This design was run with modified .lib files in place of the original ASAP7 PDK's. Gate delays, capacitances and power were changed (see the excerpt below), so these are not the results of the original ASAP7. The PDK's .lef, .gds and wire RC files are unchanged.

**src/rtl/comb_decimator.sv**
```systemverilog
// CIC comb section: keeps every DECIM-th accepted sample and outputs its
// difference against the kept sample DELAY decimated samples earlier.
module comb_decimator #(
    parameter int DATA_WIDTH = 8,
    parameter int DECIM      = 4,
    parameter int DELAY      = 1,
    localparam int PW        = (DECIM > 1) ? $clog2(DECIM) : 1
) (
    input  logic                  clk,
    input  logic                  rst,
    input  logic                  in_valid,
    output logic                  in_ready,
    input  logic [DATA_WIDTH-1:0] in_data,
    input  logic                  resync,
    output logic                  out_valid,
    input  logic                  out_ready,
    output logic [DATA_WIDTH-1:0] out_data,
    output logic [PW-1:0]         phase
);

    // Modular difference; the extra sign bit keeps the subtraction explicit
    // and the truncation recovers the increment of a same-width wrapping sum.
    function automatic logic [DATA_WIDTH-1:0] wrap_diff(
        input logic [DATA_WIDTH-1:0] a,
        input logic [DATA_WIDTH-1:0] b
    );
        logic signed [DATA_WIDTH:0] d;
        d = signed'({1'b0, a}) - signed'({1'b0, b});
        return d[DATA_WIDTH-1:0];
    endfunction

    logic [DATA_WIDTH-1:0] dline [DELAY];
    logic                  accept;
    logic                  last_phase;
    logic                  decimate;
    logic                  consume;

    assign in_ready   = !out_valid || out_ready;
    assign accept     = in_valid && in_ready;
    assign last_phase = (phase == PW'(DECIM - 1));
    assign decimate   = accept && last_phase;
    assign consume    = out_valid && out_ready;

    always_ff @(posedge clk) begin
        if (rst) begin
            out_valid <= 1'b0;
            out_data  <= '0;
            phase     <= '0;
            for (int i = 0; i < DELAY; i++) begin
                dline[i] <= '0;
            end
        end else begin
            // resync wins over the increment, but the coinciding sample was
            // already classified at its pre-resync phase through decimate.
            if (resync) begin
                phase <= '0;
            end else if (accept) begin
                phase <= last_phase ? '0 : phase + PW'(1);
            end

            if (decimate) begin
                out_data  <= wrap_diff(in_data, dline[DELAY-1]);
                out_valid <= 1'b1;
                dline[0]  <= in_data;
                for (int i = 1; i < DELAY; i++) begin
                    dline[i] <= dline[i-1];
                end
            end else if (consume) begin
                out_valid <= 1'b0;
            end
        end
    end

endmodule

```
**config.mk**
```make
export PLATFORM = asap7
export DESIGN_NAME = comb_decimator
export DESIGN_NICKNAME = d
export VERILOG_FILES = /design/src/rtl/comb_decimator.sv
export SDC_FILE = /design/constraint.sdc
export NUM_CORES = 1
export LEC_CHECK = 0
export BUFFER_PORTS_ARGS = -buffer_cell BUFx4_ASAP7_75t_R
export CAP_MARGIN = 15
export CORE_MARGIN = 0.5
export CORE_UTILIZATION = 25
export CORNER = WC
export CTS_CLUSTER_SIZE = 16
export DETAILED_ROUTE_END_ITERATION = 16
export GPL_TIMING_DRIVEN = 1
export PLACE_DENSITY_LB_ADDON = 0.25
export SLEW_MARGIN = 0
export SYNTH_ARGS = -nofsm -noshare
export SYNTH_HDL_FRONTEND = slang
export SYNTH_SLANG_ARGS = --single-unit
export WC_NLDM_LIB_FILES = /design/modified/asap7sc7p5t_AO_RVT_SS_nldm_211120.lib /design/modified/asap7sc7p5t_INVBUF_RVT_SS_nldm_220122.lib /design/modified/asap7sc7p5t_OA_RVT_SS_nldm_211120.lib /design/modified/asap7sc7p5t_SIMPLE_RVT_SS_nldm_211120.lib /design/modified/asap7sc7p5t_SEQ_RVT_SS_nldm_220123.lib
```
**constraint.sdc**
```tcl
# times in ps, capacitances in fF
create_clock -name clk -period 860 [get_ports clk]
set_clock_uncertainty 15 [all_clocks]
set_input_delay 86 -clock clk [delete_from_list [all_inputs] [get_ports clk]]
set_output_delay 86 -clock clk [all_outputs]
set_load 1 [all_outputs]
```
**asap7_excerpts/config.mk**
```make
# Some lines of asap7/config.mk
# The design's config.mk overrides what is set with ?=.
export DONT_USE_CELLS          = *x1p*_ASAP7* *xp*_ASAP7*
export DONT_USE_CELLS          += SDF* ICG*
export MIN_ROUTING_LAYER       ?= M2
export MIN_CLK_ROUTING_LAYER   ?= M4
export MAX_ROUTING_LAYER       ?= M7
```
**asap7_excerpts/tech.lef**
```lef
# Some lines of asap7/lef/asap7_tech_1x_201209.lef
LAYER M1
  TYPE ROUTING ;
  DIRECTION VERTICAL ;
  PITCH 0.036 ;
  WIDTH 0.018 ;
END M1
LAYER M2
  TYPE ROUTING ;
  DIRECTION HORIZONTAL ;
  WIDTH 0.018 ;
  PITCH 0.045 0.036 ;
END M2
LAYER M3
  TYPE ROUTING ;
  DIRECTION VERTICAL ;
  PITCH 0.036 ;
  WIDTH 0.018 ;
END M3
LAYER M4
  TYPE ROUTING ;
  DIRECTION HORIZONTAL ;
  PITCH 0.048 ;
  WIDTH 0.024 ;
END M4
LAYER M5
  TYPE ROUTING ;
  DIRECTION VERTICAL ;
  PITCH 0.048 ;
  WIDTH 0.024 ;
END M5
LAYER M6
  TYPE ROUTING ;
  DIRECTION HORIZONTAL ;
  PITCH 0.064 ;
  WIDTH 0.032 ;
END M6
LAYER M7
  TYPE ROUTING ;
  DIRECTION VERTICAL ;
  PITCH 0.064 ;
  WIDTH 0.032 ;
  TYPE ROUTING ;
  DIRECTION VERTICAL ;
END M7
# Some lines of asap7/lef/asap7sc7p5t_28_R_1x_220121a.lef
SITE asap7sc7p5t
  CLASS CORE ;
  SIZE 0.054 BY 0.270 ;
END asap7sc7p5t
```
**asap7_excerpts/setRC.tcl**
```tcl
# Some lines of asap7/setRC.tcl
# kohm/um and fF/um, for estimates until the routed wires are extracted.
set_layer_rc -layer M2 -resistance 4.62311E-02 -capacitance 1.84542E-01
set_layer_rc -layer M3 -resistance 3.63251E-02 -capacitance 1.53955E-01
set_layer_rc -layer M4 -resistance 2.03083E-02 -capacitance 1.89434E-01
set_layer_rc -layer M5 -resistance 1.93005E-02 -capacitance 1.71593E-01
set_layer_rc -layer M6 -resistance 1.18619E-02 -capacitance 1.76146E-01
set_layer_rc -layer M7 -resistance 1.25311E-02 -capacitance 1.47030E-01
set_wire_rc -signal -resistance 3.23151E-02 -capacitance 1.73323E-01
set_wire_rc -clock -resistance 5.13971E-02 -capacitance 1.44549E-01
```
**asap7_excerpts/modified/cells.lib**
```liberty
/* modified .lib: these are not the original PDK's values */
/* Excerpt of the modified library that the flow read. Cells: for some kinds of gate, the type with
   the most total area after synthesis (run 1). It also covers part of the worst setup path after
   layout (run 1). Delay tables are given for some arcs of that path, cut to the rows and columns
   near its slews and loads. Where several tables fit an arc's edges, the slowest sets its delay;
   tables that set no delay on this path are left out. Further tables are examples, with their first
   few index points only. All files have the units and conditions of the first. Other cells,
   attributes and tables are omitted. */
/* /design/modified/asap7sc7p5t_AO_RVT_SS_nldm_211120.lib (modified) */
library (asap7sc7p5t_AO_RVT_SS_nldm_211120) {
  delay_model : table_lookup;
  capacitive_load_unit (1,ff);
  leakage_power_unit : "1pW";
  time_unit : "1ps";
  voltage_unit : "1V";
  nom_voltage : 0.63;
  lu_table_template (delay_template_7x7_x1) {
    variable_1 : input_net_transition;
    variable_2 : total_output_net_capacitance;
  }
  power_lut_template (power_template_7x7_x1) {
    variable_1 : input_transition_time;
    variable_2 : total_output_net_capacitance;
  }
  cell (AO21x1_ASAP7_75t_R) {
    area : 0.08748;
    pin (Y) {
      direction : output;
      function : "(A1 * A2) + (B)";
      max_capacitance : 46.08;
      timing () {
        related_pin : "B";
        timing_sense : positive_unate;
        timing_type : combinational;
        when : "(!A1 * A2)";
        cell_fall (delay_template_7x7_x1) {
          index_1 ("20, 40, 80, 160");
          index_2 ("0.72, 1.44");
          values ( \
            "65.2643, 73.9282", \
            "74.0658, 82.7342", \
            "86.7684, 96.0651", \
            "105.04, 114.823" \
          );
        }
      }
    }
    pin (A1) {
      direction : input;
      capacitance : 0.463055;
    }
    pin (A2) {
      direction : input;
      capacitance : 0.475427;
    }
    pin (B) {
      direction : input;
      capacitance : 0.476227;
    }
  }
  cell (AO22x1_ASAP7_75t_R) {
    area : 0.13122;
    leakage_power () {
      value : 4122.63;
    }
    pin (Y) {
      direction : output;
      function : "(A1 * A2) + (B1 * B2)";
      max_capacitance : 46.08;
      timing () {
        related_pin : "B1";
        timing_sense : positive_unate;
        timing_type : combinational;
        when : "(!A1 * A2 * B2)";
        cell_fall (delay_template_7x7_x1) {
          index_1 ("20, 40");
          index_2 ("0.72, 1.44");
          values ( \
            "77.5274, 87.0139", \
            "89.4868, 99.0221" \
          );
        }
      }
      timing () {
        related_pin : "B2";
        timing_sense : positive_unate;
        timing_type : combinational;
        when : "(!A1 * A2 * B1)";
        cell_rise (delay_template_7x7_x1) {
          index_1 ("10, 20, 40");
          index_2 ("0.72, 1.44");
          values ( \
            "58.4773, 69.0995", \
            "64.4037, 74.95", \
            "76.1881, 86.734" \
          );
        }
      }
      internal_power () {
        related_pin : "B2";
        when : "(!A1 * !A2 * B1)";
        rise_power (power_template_7x7_x1) {
          index_1 ("5, 10, 20");
          index_2 ("0.72, 1.44");
          values ( \
            "0.0722793, 0.0749755", \
            "0.0709141, 0.0734452", \
            "0.068546, 0.0707181" \
          );
        }
      }
    }
    pin (A1) {
      direction : input;
      capacitance : 0.312673;
    }
    pin (A2) {
      direction : input;
      capacitance : 0.342611;
    }
    pin (B1) {
      direction : input;
      capacitance : 0.332829;
    }
    pin (B2) {
      direction : input;
      capacitance : 0.355843;
    }
  }
}
/* /design/modified/asap7sc7p5t_INVBUF_RVT_SS_nldm_220122.lib (modified) */
library (asap7sc7p5t_INVBUF_RVT_SS_nldm_211120) {
  lu_table_template (delay_template_7x7_x1) {
    variable_1 : input_net_transition;
    variable_2 : total_output_net_capacitance;
  }
  cell (BUFx2_ASAP7_75t_R) {
    area : 0.0729;
    leakage_power () {
      value : 4733.61;
    }
    pin (Y) {
      direction : output;
      function : "A";
      max_capacitance : 92.16;
      timing () {
        related_pin : "A";
        timing_sense : positive_unate;
        timing_type : combinational;
        cell_rise (delay_template_7x7_x1) {
          index_1 ("5, 10");
          index_2 ("1.44, 2.88, 5.76");
          values ( \
            "29.2885, 35.6458, 47.2385", \
            "31.565, 37.9507, 49.4242" \
          );
        }
      }
    }
    pin (A) {
      direction : input;
      capacitance : 0.562215;
    }
  }
  cell (INVx1_ASAP7_75t_R) {
    area : 0.04374;
    leakage_power () {
      value : 1060.74;
    }
    pin (Y) {
      direction : output;
      function : "!A";
      max_capacitance : 46.08;
      timing () {
        related_pin : "A";
        timing_sense : negative_unate;
        timing_type : combinational;
        cell_rise (delay_template_7x7_x1) {
          index_1 ("5, 10");
          index_2 ("0.72, 1.44, 2.88");
          values ( \
            "10.6316, 15.6469, 25.5502", \
            "12.5249, 17.5749, 27.4895" \
          );
        }
      }
    }
    pin (A) {
      direction : input;
      capacitance : 0.54404;
    }
  }
}
/* /design/modified/asap7sc7p5t_OA_RVT_SS_nldm_211120.lib (modified) */
library (asap7sc7p5t_OA_RVT_SS_nldm_211120) {
  lu_table_template (delay_template_7x7_x1) {
    variable_1 : input_net_transition;
    variable_2 : total_output_net_capacitance;
  }
  cell (OA211x2_ASAP7_75t_R) {
    area : 0.11664;
    leakage_power () {
      value : 3748.68;
    }
    pin (Y) {
      direction : output;
      function : "(A1 * B * C) + (A2 * B * C)";
      max_capacitance : 92.16;
      timing () {
        related_pin : "A1";
        timing_sense : positive_unate;
        timing_type : combinational;
        cell_rise (delay_template_7x7_x1) {
          index_1 ("5, 10, 20");
          index_2 ("1.44, 2.88");
          values ( \
            "49.9407, 58.5531", \
            "51.7722, 60.3635", \
            "55.6812, 64.2975" \
          );
        }
      }
    }
    pin (A1) {
      direction : input;
      capacitance : 0.466094;
    }
    pin (A2) {
      direction : input;
      capacitance : 0.495845;
    }
    pin (B) {
      direction : input;
      capacitance : 0.37589;
    }
    pin (C) {
      direction : input;
      capacitance : 0.386411;
    }
  }
}
/* /design/modified/asap7sc7p5t_SIMPLE_RVT_SS_nldm_211120.lib (modified) */
library (asap7sc7p5t_SIMPLE_RVT_SS_nldm_211120) {
  lu_table_template (delay_template_7x7_x1) {
    variable_1 : input_net_transition;
    variable_2 : total_output_net_capacitance;
  }
  power_lut_template (power_template_7x7_x1) {
    variable_1 : input_transition_time;
    variable_2 : total_output_net_capacitance;
  }
  cell (AND2x2_ASAP7_75t_R) {
    area : 0.08748;
    leakage_power () {
      value : 2958.58;
    }
    pin (Y) {
      direction : output;
      function : "(A * B)";
      max_capacitance : 92.16;
      timing () {
        related_pin : "A";
        timing_sense : positive_unate;
        timing_type : combinational;
        cell_rise (delay_template_7x7_x1) {
          index_1 ("5, 10, 20");
          index_2 ("1.44, 2.88");
          values ( \
            "43.914, 52.7192", \
            "46.1269, 54.9278", \
            "50.1923, 58.9657" \
          );
        }
      }
    }
    pin (A) {
      direction : input;
      capacitance : 0.487771;
    }
    pin (B) {
      direction : input;
      capacitance : 0.534523;
    }
  }
  cell (FAx1_ASAP7_75t_R) {
    area : 0.20412;
    pin (CON) {
      direction : output;
      function : "(!A * !B) + (!A * !CI) + (!B * !CI)";
      max_capacitance : 46.08;
      timing () {
        related_pin : "CI";
        timing_sense : negative_unate;
        timing_type : combinational;
        when : "(A * !B)";
        cell_fall (delay_template_7x7_x1) {
          index_1 ("40, 80");
          index_2 ("0.72, 1.44, 2.88");
          values ( \
            "34.5311, 41.7018, 55.4379", \
            "45.6555, 55.0019, 70.9262" \
          );
        }
      }
    }
    pin (SN) {
      direction : output;
      function : "(A * B * !CI) + (A * !B * CI) + (!A * B * CI) + (!A * !B * !CI)";
      max_capacitance : 46.08;
    }
    pin (A) {
      direction : input;
      capacitance : 1.46284;
    }
    pin (B) {
      direction : input;
      capacitance : 1.6006;
    }
    pin (CI) {
      direction : input;
      capacitance : 1.21461;
    }
  }
  cell (MAJx2_ASAP7_75t_R) {
    area : 0.13122;
    leakage_power () {
      value : 4816.26;
    }
    pin (Y) {
      direction : output;
      function : "(A * B) + (A * C) + (B * C)";
      max_capacitance : 92.16;
    }
    pin (A) {
      direction : input;
      capacitance : 0.483616;
    }
    pin (B) {
      direction : input;
      capacitance : 0.91022;
    }
    pin (C) {
      direction : input;
      capacitance : 0.76788;
    }
  }
  cell (NAND3x1_ASAP7_75t_R) {
    area : 0.16038;
    leakage_power () {
      value : 2772.3;
    }
    pin (Y) {
      direction : output;
      function : "(!A) + (!B) + (!C)";
      max_capacitance : 46.08;
      timing () {
        related_pin : "A";
        timing_sense : negative_unate;
        timing_type : combinational;
        cell_rise (delay_template_7x7_x1) {
          index_1 ("5, 10, 20");
          index_2 ("0.72, 1.44, 2.88");
          values ( \
            "27.4773, 37.2721, 55.406", \
            "30.302, 39.9297, 58.628", \
            "36.9488, 46.3763, 64.9299" \
          );
        }
      }
    }
    pin (A) {
      direction : input;
      capacitance : 1.28967;
    }
    pin (B) {
      direction : input;
      capacitance : 1.25309;
    }
    pin (C) {
      direction : input;
      capacitance : 1.19763;
    }
  }
  cell (NOR2x1_ASAP7_75t_R) {
    area : 0.08748;
    leakage_power () {
      value : 3503.05;
    }
    pin (Y) {
      direction : output;
      function : "(!A * !B)";
      max_capacitance : 46.08;
      timing () {
        related_pin : "B";
        timing_sense : negative_unate;
        timing_type : combinational;
        cell_rise (delay_template_7x7_x1) {
          index_1 ("40, 80");
          index_2 ("0.72, 1.44");
          values ( \
            "38.3223, 50.2318", \
            "47.5285, 63.1922" \
          );
        }
      }
    }
    pin (A) {
      direction : input;
      capacitance : 0.855587;
    }
    pin (B) {
      direction : input;
      capacitance : 0.869645;
    }
  }
  cell (OR2x2_ASAP7_75t_R) {
    area : 0.08748;
    leakage_power () {
      value : 3093.52;
    }
    pin (Y) {
      direction : output;
      function : "(A) + (B)";
      max_capacitance : 92.16;
      timing () {
        related_pin : "A";
        timing_sense : positive_unate;
        timing_type : combinational;
        cell_rise (delay_template_7x7_x1) {
          index_1 ("5, 10");
          index_2 ("1.44, 2.88, 5.76");
          values ( \
            "28.8901, 34.7666, 45.4026", \
            "30.9756, 36.8466, 47.516" \
          );
        }
      }
    }
    pin (A) {
      direction : input;
      capacitance : 0.439922;
    }
    pin (B) {
      direction : input;
      capacitance : 0.452744;
    }
  }
  cell (XOR2x2_ASAP7_75t_R) {
    area : 0.16038;
    leakage_power () {
      value : 4180.24;
    }
    pin (Y) {
      direction : output;
      function : "(A * !B) + (!A * B)";
      max_capacitance : 92.16;
      timing () {
        related_pin : "B";
        timing_sense : negative_unate;
        timing_type : combinational;
        when : "A";
        cell_rise (delay_template_7x7_x1) {
          index_1 ("40, 80");
          index_2 ("1.44, 2.88");
          values ( \
            "101.887, 112.03", \
            "118.725, 128.842" \
          );
        }
      }
      internal_power () {
        related_pin : "B";
        when : "!A";
        rise_power (power_template_7x7_x1) {
          index_1 ("5, 10");
          index_2 ("1.44, 2.88");
          values ( \
            "0.139318, 0.143579", \
            "0.138463, 0.142552" \
          );
        }
      }
    }
    pin (A) {
      direction : input;
      capacitance : 1.04212;
    }
    pin (B) {
      direction : input;
      capacitance : 1.10842;
    }
  }
}
/* /design/modified/asap7sc7p5t_SEQ_RVT_SS_nldm_220123.lib (modified) */
library (asap7sc7p5t_SEQ_RVT_SS_nldm_220123) {
  lu_table_template (delay_template_7x7) {
    variable_1 : input_net_transition;
    variable_2 : total_output_net_capacitance;
  }
  power_lut_template (passive_power_template_7x1) {
    variable_1 : input_transition_time;
  }
  cell (DFFHQNx1_ASAP7_75t_R) {
    area : 0.2916;
    leakage_power () {
      value : 4250.12;
    }
    pin (QN) {
      direction : output;
      function : "IQN";
      max_capacitance : 46.08;
      timing () {
        related_pin : "CLK";
        timing_sense : non_unate;
        timing_type : rising_edge;
        cell_fall (delay_template_7x7) {
          index_1 ("40, 80");
          index_2 ("2.88, 5.76, 11.52");
          values ( \
            "120.031, 142.327, 178.825", \
            "132.463, 154.756, 191.267" \
          );
        }
      }
    }
    pin (CLK) {
      direction : input;
      capacitance : 0.549365;
      internal_power () {
        when : "(!D * !QN)";
        fall_power (passive_power_template_7x1) {
          index_1 ("5, 10");
          values ( \
            "0.311398, 0.309947" \
          );
        }
      }
    }
    pin (D) {
      direction : input;
      capacitance : 0.645413;
    }
    ff (IQN,IQNN) {
      clocked_on : "CLK";
      next_state : "!D";
    }
  }
}
```
Results with the modified .lib:
* After elaboration in Yosys (flattened, before gate mapping)
Memories as Yosys holds them, arrays and structs flattened.
Index checks and enable logic that the tools add are counted.
** Cells by class
- $add $sub $neg :: 2
- Equal/unequal tests :: 1
- Muxes and demuxes :: 10
- Reductions and logical operators :: 8
** Operator list (number)
- $mux 1 :: 8
- $mux 8 :: 1
- $reduce_or 8->1 :: 1
- $sub 8x8->8 :: 1
- $logic_and 1x1->1 :: 3
- $add 2x1->2 const B :: 1
- $eq 2x2->1 const B :: 1
- $mux 2 :: 1
- $reduce_bool 2->1 :: 1
- $reduce_or 2->1 :: 1
- $logic_not 1->1 :: 1
- $logic_or 1x1->1 :: 1
** Word-level totals
- Bits in registers :: 11
- Bits in writable memories :: 8
- Output and inout port bits :: 12
- Memories kept :: 1
** Memories
- dline :: depth 1, bits a word 8, read ports 1, clocked after memory_dff 0, wr ports 1, RTL line 32 : logic [DATA_WIDTH-1:0] dline [DELAY];

* Logic depth before layout (Yosys ltp)
Gate-level depths: netlist (run 1).
- Word-level depth :: 9
- Depth in mapped cells :: 7

* Worst setup path before layout (run 1)
Ideal clock, no wire load.
- Path type :: reg2reg
- From :: mem dline[0][0]
- To :: reg out_data[6]
- Setup time :: 10.9 ps
- Arrival :: 600.0 ps
- Required time :: 834.1 ps
- Path slack :: 234.1 ps
- Stages on the path, launching flop included :: 8
- Buffers on the path :: 1
- Clock period less this slack :: 625.9 ps
- Cell sequence :: DFFHQNx1 NOR2x1 FAx1 AO21x1 AO221x1 AO21x1 AO32x1 BUFx2
** On the way
- Word-level cells in the longest chain between the ends :: 2
** RTL lines
- from (decl) :: RTL line 32
- $mem_v2 1x8
- $sub 8x8->8 :: RTL line 28 : d = signed'({1'b0, a}) - signed'({1'b0, b});
- to (signal assigned) :: RTL line 62 : out_data <= wrap_diff(in_data, dline[DELAY-1]);
- to (decl) :: RTL line 17 : output logic [DATA_WIDTH-1:0] out_data,
No other way between the ends.
A chain may end at the register's enable or synchronous reset.

* Worst setup path after layout (run 1)
- From :: mem dline[0][0]
- To :: reg out_data[4]
Same word-level chain as after synthesis.

* Use of the excerpt's cells after synthesis (run 1)
** Cells by type
- DFFHQNx1 :: number 19, area of all instances 5.540 um^2
- AO22x1 :: number 16, area of all instances 2.100 um^2
- XOR2x2 :: number 6, area of all instances 0.962 um^2
- INVx1 :: number 20, area of all instances 0.875 um^2
- OR2x2 :: number 5, area of all instances 0.437 um^2
- MAJx2 :: number 3, area of all instances 0.394 um^2
- AND2x2 :: number 4, area of all instances 0.350 um^2
- AO21x1 :: number 4, area of all instances 0.350 um^2
- NAND3x1 :: number 2, area of all instances 0.321 um^2
- BUFx2 :: number 3, area of all instances 0.219 um^2
- FAx1 :: number 1, area of all instances 0.204 um^2
- NOR2x1 :: number 2, area of all instances 0.175 um^2
- OA211x2 :: number 1, area of all instances 0.117 um^2
- other types (13) :: number 24, area of all instances 3.106 um^2
- all cells :: number 110, area of all instances 15.149 um^2

* Cell delays on the worst setup path of the routed design (run 1)
Loads are pin plus wire capacitance. Wire resistance can move a delay away from a plain table lookup.
** Launch
- Path type :: reg2reg
- Clock arrival at the launching flip-flop :: 86.6 ps
** Arcs
- DFFHQNx1 :: timing arc CLK->QN, transitions rise->fall, input wire delay 0.0 ps, input transition 70.2 ps, fanout 4, load 3.41 fF, cell delay 133.5 ps, arrival at the output 220.1 ps
- NOR2x1 :: timing arc B->Y, transitions fall->rise, input wire delay 0.2 ps, input transition 71.3 ps, fanout 1, load 1.31 fF, cell delay 57.7 ps, arrival at the output 278.0 ps
- FAx1 :: timing arc CI->CON, transitions rise->fall, input wire delay 0.1 ps, input transition 74.8 ps, fanout 2, load 1.66 fF, cell delay 55.6 ps, arrival at the output 333.6 ps
- AO21x1 :: timing arc B->Y, transitions fall->fall, input wire delay 0.1 ps, input transition 64.5 ps, fanout 2, load 0.98 fF, cell delay 85.1 ps, arrival at the output 418.9 ps
- AO22x1 :: timing arc B1->Y, transitions fall->fall, input wire delay 0.1 ps, input transition 36.6 ps, fanout 1, load 1.15 fF, cell delay 93.1 ps, arrival at the output 512.1 ps
- XOR2x2 :: timing arc B->Y, transitions fall->rise, input wire delay 0.1 ps, input transition 42.6 ps, fanout 1, load 0.42 fF, cell delay 95.8 ps, arrival at the output 608.0 ps
- AO22x1 :: timing arc B2->Y, transitions rise->rise, input wire delay 0.0 ps, input transition 23.1 ps, fanout 1, load 0.79 fF, cell delay 67.3 ps, arrival at the output 675.3 ps
** End of the path
- Arrival :: 675.3 ps
- Required time :: 913.6 ps
- Path slack :: 238.3 ps

Results with the modified .lib:
==> results of run 1 <==
## sequential cells by signal, summed over array words and instances, names as in the netlist
name / count
out_valid: 1
dline: 8
phase: 2
out_data: 8
## cell usage in the layout, fill, tap and decap left out
cell type  instances
AND2x2             4
AO32x1             3
NAND3x1            2
BUFx2              3
XOR2x2             6
NAND2x1            3
OR2x2              5
AO221x1            2
XNOR2x2            4
MAJx2              3
INVx1             21
BUFx4             24
INVx6              1
XNOR2x1            1
AO211x2            2
AO22x1            16
OA21x2             1
NOR2x1             2
OR3x1              1
AO21x1             4
NOR2x2             1
DFFHQNx1          19
FAx1               1
AOI21x1            1
OA211x2            1
AND3x1             2
## power by group through the flow
stage / Sequential [W] / Clock (W) / Combinational (W)
3_5_place_dp: 0.0000150 / 0 / 0.00000424
5_1_grt: 0.0000144 / 0.0000105 / 0.00000442
2_1_floorplan: 0.0000149 / 0 / 0.00000230
3_3_place_gp: 0.0000149 / 0 / 0.00000421
6_report: 0.0000144 / 0.00000981 / 0.00000421
4_1_cts: 0.0000144 / 0.0000101 / 0.00000426
## through the flow
stage | util | worst slack [ps] | cell area (µm²)
6_report | 0.3272 | 238.3 | 19.10
5_1_grt | 0.3272 | 204.2 | 19.10
4_1_cts | 0.3272 | 234.2 | 19.10
3_5_place_dp | 0.3227 | 233.5 | 18.84
3_3_place_gp | 0.3227 | 237.9 | 18.84
2_1_floorplan | - | 234.1 | 15.15
## cells by family after synthesis
| logic type | Yosys count | synth area share |
|---|---|---|
| simple gates | 20 | 0.1290 |
| buf+inv | 26 | 0.09143 |
| flops | 19 | 0.3657 |
| fa+ha+maj | 4 | 0.03946 |
| compound gates | 30 | 0.2570 |
| xor+xnor | 11 | 0.1174 |
## critical path: cells and delay by family (launching register included)
kind / cells / cell delay [ps]
and+or+nand+nor: 1 / 58
AOI/OAI and AO/OA: 3 / 245
DFF: 1 / 133
xor gates and xnor gates: 1 / 96
adders and majority gates: 1 / 56
## worst min path at each step
stage / start / depth (start not counted) / end / slack (ps)
after global placement: out_valid / 2 / out_valid / 122
after CTS: rst / 2 / out_valid / 10
after detailed placement: rst / 2 / out_valid / 123
after global routing: rst / 2 / out_valid / 8
final: rst / 2 / out_valid / 11
after floorplan: rst / 1 / out_valid / 67
## cell type report
cell class	count	area share
inverter	21	0.05191
tap	56	0.08550
clock inverter	1	0.002290
multi-input combinational	65	0.4305
timing repair buffer	24	0.1282
sequential	19	0.2901
clock buffer	3	0.01145
## per-layer routing
layer | up-vias | global-route usage | wire length, µm
M1 | 412 | - | -
M2 | 545 | 0.09677 | 109
M3 | 38 | 0.07629 | 113
M4 | 17 | 0.01236 | 12
M5 | 0 | 0.02751 | 15
M6 | 0 | 0 | 0
M7 | - | 0 | 0
==> run metrics, run 1 <==
sequential cell area 5.540 µm²; Post-Syn Area 15.15 µm²; Synth cell types 26; Synth Instances 110; GRT Total Usage 0.04325; number of vias per cell 5.354; Worst path max stage delay 133 ps; RSZ-0062 raised after global routing false; most instantiated cells after synthesis 20 x INVx1, 19 x DFFHQNx1, 16 x AO22x1; Congestion Overflow GR 0; first-pass GRT wire length 420 µm; CP Cell Sequence NOR2x1, FAx1, AO21x1, AO22x1, XOR2x2, AO22x1; CTS max path bufs 2; worst path arrival time 675 ps; Async S/R FF share, synth 0; CP startpoint kind flip-flop; vias in the first global route 1041; worst-margin pin slew 145.0 ps; FMAX 1.608 GHz; Synth area leaders DFFHQNx1 37%, AO22x1 14%, XOR2x2 6.4%, INVx1 5.8%, XNOR2x2 4.2%; final hold vios 0; die height 8.784 µm; number of synthesized register bits 19; Finished Layout Cells 189; core area 58.38 µm²; Gate power share 0.148; Worst R2R Path Depth 6; P per Cell Area 1486 nW/µm²; Max Fanout on Critical Path 4; dpl hpwl 189.5 µm; net switching power 0.000009300 W; row cnt 28; max cap viols 0; ys flop type DFFHQNx1; Slew Limit Fails 0; GP Congestion 0.4817; Clock Latency Late Sink 88 ps; die width 8.784 µm; CP most frequent cell AO22x1; Setup TNS Final 0 ps; setup slack, reg-to-reg 238 ps; NumNets Final 148; WS Path Type reg2reg; Root Buffer BUFx2; Pre-antenna DRT Iters 2; I/O pins 25; most common cell in the netlist INVx1; Critical Path RT 914 ps; critical path capture point out_data[4]; number of H-tree levels 1; Crit-path slowest cell DFFHQNx1; CP startpoint dline[0][0]; final antenna-violating net count 0; die area 77.16 µm²; area grow syn2layout 26.08%; largest net degree at the start of global routing 17; drt drc 0; WL/cell 1.328 µm; Worst VDD drop 0.3875 mV; DP Cell Count 185; sw frac 0.3277; clock slew at reported path FFs 73 ps; total length of routed wires 251 µm; initial core utilization 0.2595; via count 1012; syn_area_per_cell 0.1377 µm²; Filler Cell Count 287; YS warnings 1; setup violators final 0; Pint 0.00001860 W; CP Capture Type flip-flop; min cycle time layout 621.7 ps; Hold Crit Class in2reg; cts repair resizes 0; Syn Nets 124; multi-input logic area 8.223 µm²; Clock power frac 0.346; Overall Power 0.00002838 W; WHS 10.70 ps; CTS Buf Count 3; I/O Buffers 24; Max-slew headroom 0.5469; status finished clean; Seq/Total Area, Yosys 0.3657; share of power burned in registers 0.506; setup bufs post-CTS 0; capturing point of the worst reg2reg path out_data[4]; share of cells above drive strength 1 0.4135; Synth area leader DFFHQNx1; clk sink count 19; top cell type's share of synthesized area 0.3657; CTS tree done; fin crit share 0.7230; Pleak 477.7 nW; antenna cell count 0; DR iter-0 viols 17; reg-to-reg startpoint dline[0][0]; hold_buf cts 0
No activity file was read; power rests on OpenSTA's default activity.
==> run 2, diff against run 1 <==
==> constraint.sdc (replaced) <==
# times in ps, capacitances in fF
create_clock -name clk -period 604 [get_ports clk]
set_clock_uncertainty 15 [all_clocks]
set_input_delay 60.4 -clock clk [delete_from_list [all_inputs] [get_ports clk]]
set_output_delay 60.4 -clock clk [all_outputs]
set_load 1 [all_outputs]
Results with the modified .lib:
==> run metrics, run 2 (synthesized netlist as in run 1, its figures left out) <==
Root Buffer BUFx2; cts repair resizes 0 (unchanged); die width 8.784 µm (unchanged); pre-CTS WS 4.897 ps (-228.6 ps); CTS tree done; setup violators final 1 (+1); initial core utilization 0.2595 (unchanged); clock slew at reported path FFs 76 ps (+3 ps); DR iter-0 viols 11 (-6); M4 WL 14 µm (+17%); NumNets Final 156 (+5.4%); number of vias per cell 5.269 (-1.6%); failing checks negative setup slack; area grow syn2layout 29.93%; WS Path Type reg2reg; worst path arrival time 676 ps (about the same); die height 8.784 µm (unchanged); Max-slew headroom 0.5472 (about the same); drt drc 0 (unchanged); Hold Crit Class in2reg; GP Congestion 0.4835 (+0.37%); RSZ-0062 raised after global routing true; share of cells above drive strength 1 0.4468 (+0.03327); total length of routed wires 249 µm (-0.80%); WL/cell 1.264 µm (-4.8%); CP startpoint kind flip-flop; Pint 0.00002654 W (+43%); CTS max path bufs 2 (unchanged); DP Cell Count 190 (+2.7%); antenna cell count 0 (unchanged); I/O Buffers 24 (unchanged); P per Cell Area 2050 nW/µm² (+38%); Slew Limit Fails 0 (unchanged); share of power burned in registers 0.506 (about the same); biggest regs dline (8), out_data (8), phase (2); CP Capture Type flip-flop; Max Fanout on Critical Path 3 (-1); net switching power 0.00001329 W (+43%); via count 1038 (+2.6%); die area 77.16 µm² (unchanged); Filler Cell Count 287 (unchanged); worst-margin pin slew 144.9 ps (-0.09013 ps); Critical Path RT 676 ps (-238 ps); final hold vios 0 (unchanged); fin crit share 1.000 (+0.2772); Clock power frac 0.347 (about the same); WHS 17.79 ps (+7.083 ps); CTS Buf Count 3 (unchanged); GRT Total Usage 0.04452 (+0.001269); min setup slack post-route -0.1153 ps (-238.4 ps); number of H-tree levels 1 (unchanged); commonest non-fill, non-tap cell in the layout BUFx4; WL M2 109 µm (unchanged); core area 58.38 µm² (unchanged); FMAX 1.655 GHz (+2.9%); status complete, but fails checks; Clock Latency Late Sink 90 ps (about the same); clk sink count 19 (unchanged); commonest cells after routing, fill and taps aside 24 x BUFx4, 21 x INVx1, 19 x DFFHQNx1; Pre-antenna DRT Iters 2 (unchanged); final antenna-violating net count 0 (unchanged); Finished Layout Cells 197 (+4.2%); final core occ 0.3372 (+0.009990); first-pass GRT wire length 432 µm (+2.9%); largest net degree at the start of global routing 17 (unchanged); Pleak 507.3 nW (+6.2%); min cycle time layout 604.1 ps (-17.63 ps); M3 WL post-DR 109 µm (-3.5%); Congestion Overflow GR 0 (unchanged); dpl hpwl 185.3 µm (-2.2%); Worst VDD drop 0.5274 mV (+36%); I/O pins 25 (unchanged); Gate power share 0.147 (about the same); vias in the first global route 1041 (unchanged); row cnt 28 (unchanged); sw frac 0.3295 (+0.001798); max cap viols 0 (unchanged)
==> run 2: path summary, 6_finish.rpt <==
kind                     from          end  slack [ps]  depth (start not counted)
setup / recovery  dline[0][0]  out_data[6]        -0.1                          6
hold / removal     in_data[7]  dline[0][7]          18                          2
setup reg to reg  dline[0][0]  out_data[6]        -0.1                          6
hold reg to reg   out_data[6]  out_data[6]         122                          2
==> run 2: layout make-up <==
type	instances	area, µm²	area share
multi-input combinational	65	8.223	0.4178
clock inverter	1	0.04374	0.002222
inverter	21	0.9914	0.05037
clock buffer	3	0.2187	0.01111
tap	56	1.633	0.08296
sequential	19	5.540	0.2815
timing repair buffer	32	3.033	0.1541
==> run 2: repair_timing <==
item / in CTS / in global routing
endpoints found under the setup margin: 2 / 2
hold endpoints to repair: 1 / 0
setup buffers: 1 / 1
hold buffers: 1 / 0
pin swaps: 0 / 2
==> run 2: metal layers <==
layer	vias up	part of all wire	track usage
M7	-	0	0
M6	0	0	0
M5	0	0.060	0.02695
M4	20	0.056	0.01236
M3	54	0.44	0.07670
M2	535	0.44	0.1035
M1	429	-	-
==> run 2: critical path, cell delays in order (launching register included) <==
cell	delay (ps)
DFFHQNx1	125
NOR2x1	53
FAx1	49
AO21x1	83
AO221x1	108
AO21x1	79
AO32x1	88
==> run 2: power by group through the flow <==
stage | logic, W | registers, W | clock network (W)
after floorplan | 0.00000316 | 0.0000213 | 0
after global placement | 0.00000586 | 0.0000213 | 0
after detailed placement | 0.00000587 | 0.0000213 | 0
after CTS | 0.00000598 | 0.0000204 | 0.0000144
after global routing | 0.00000625 | 0.0000205 | 0.0000150
final | 0.00000592 | 0.0000204 | 0.0000140
==> run 2: metrics by stage <==
step	cell area (µm²)	setup TNS (ps)	total power, W
finish	19.68	-0.1153	0.00004035
global route	19.68	-58.68	0.00004166
CTS	19.61	-2.576	0.00004085
detailed placement	19.20	0	0.00002714
global placement	19.20	0	0.00002712
floorplan	15.15	-20.43	0.00002441
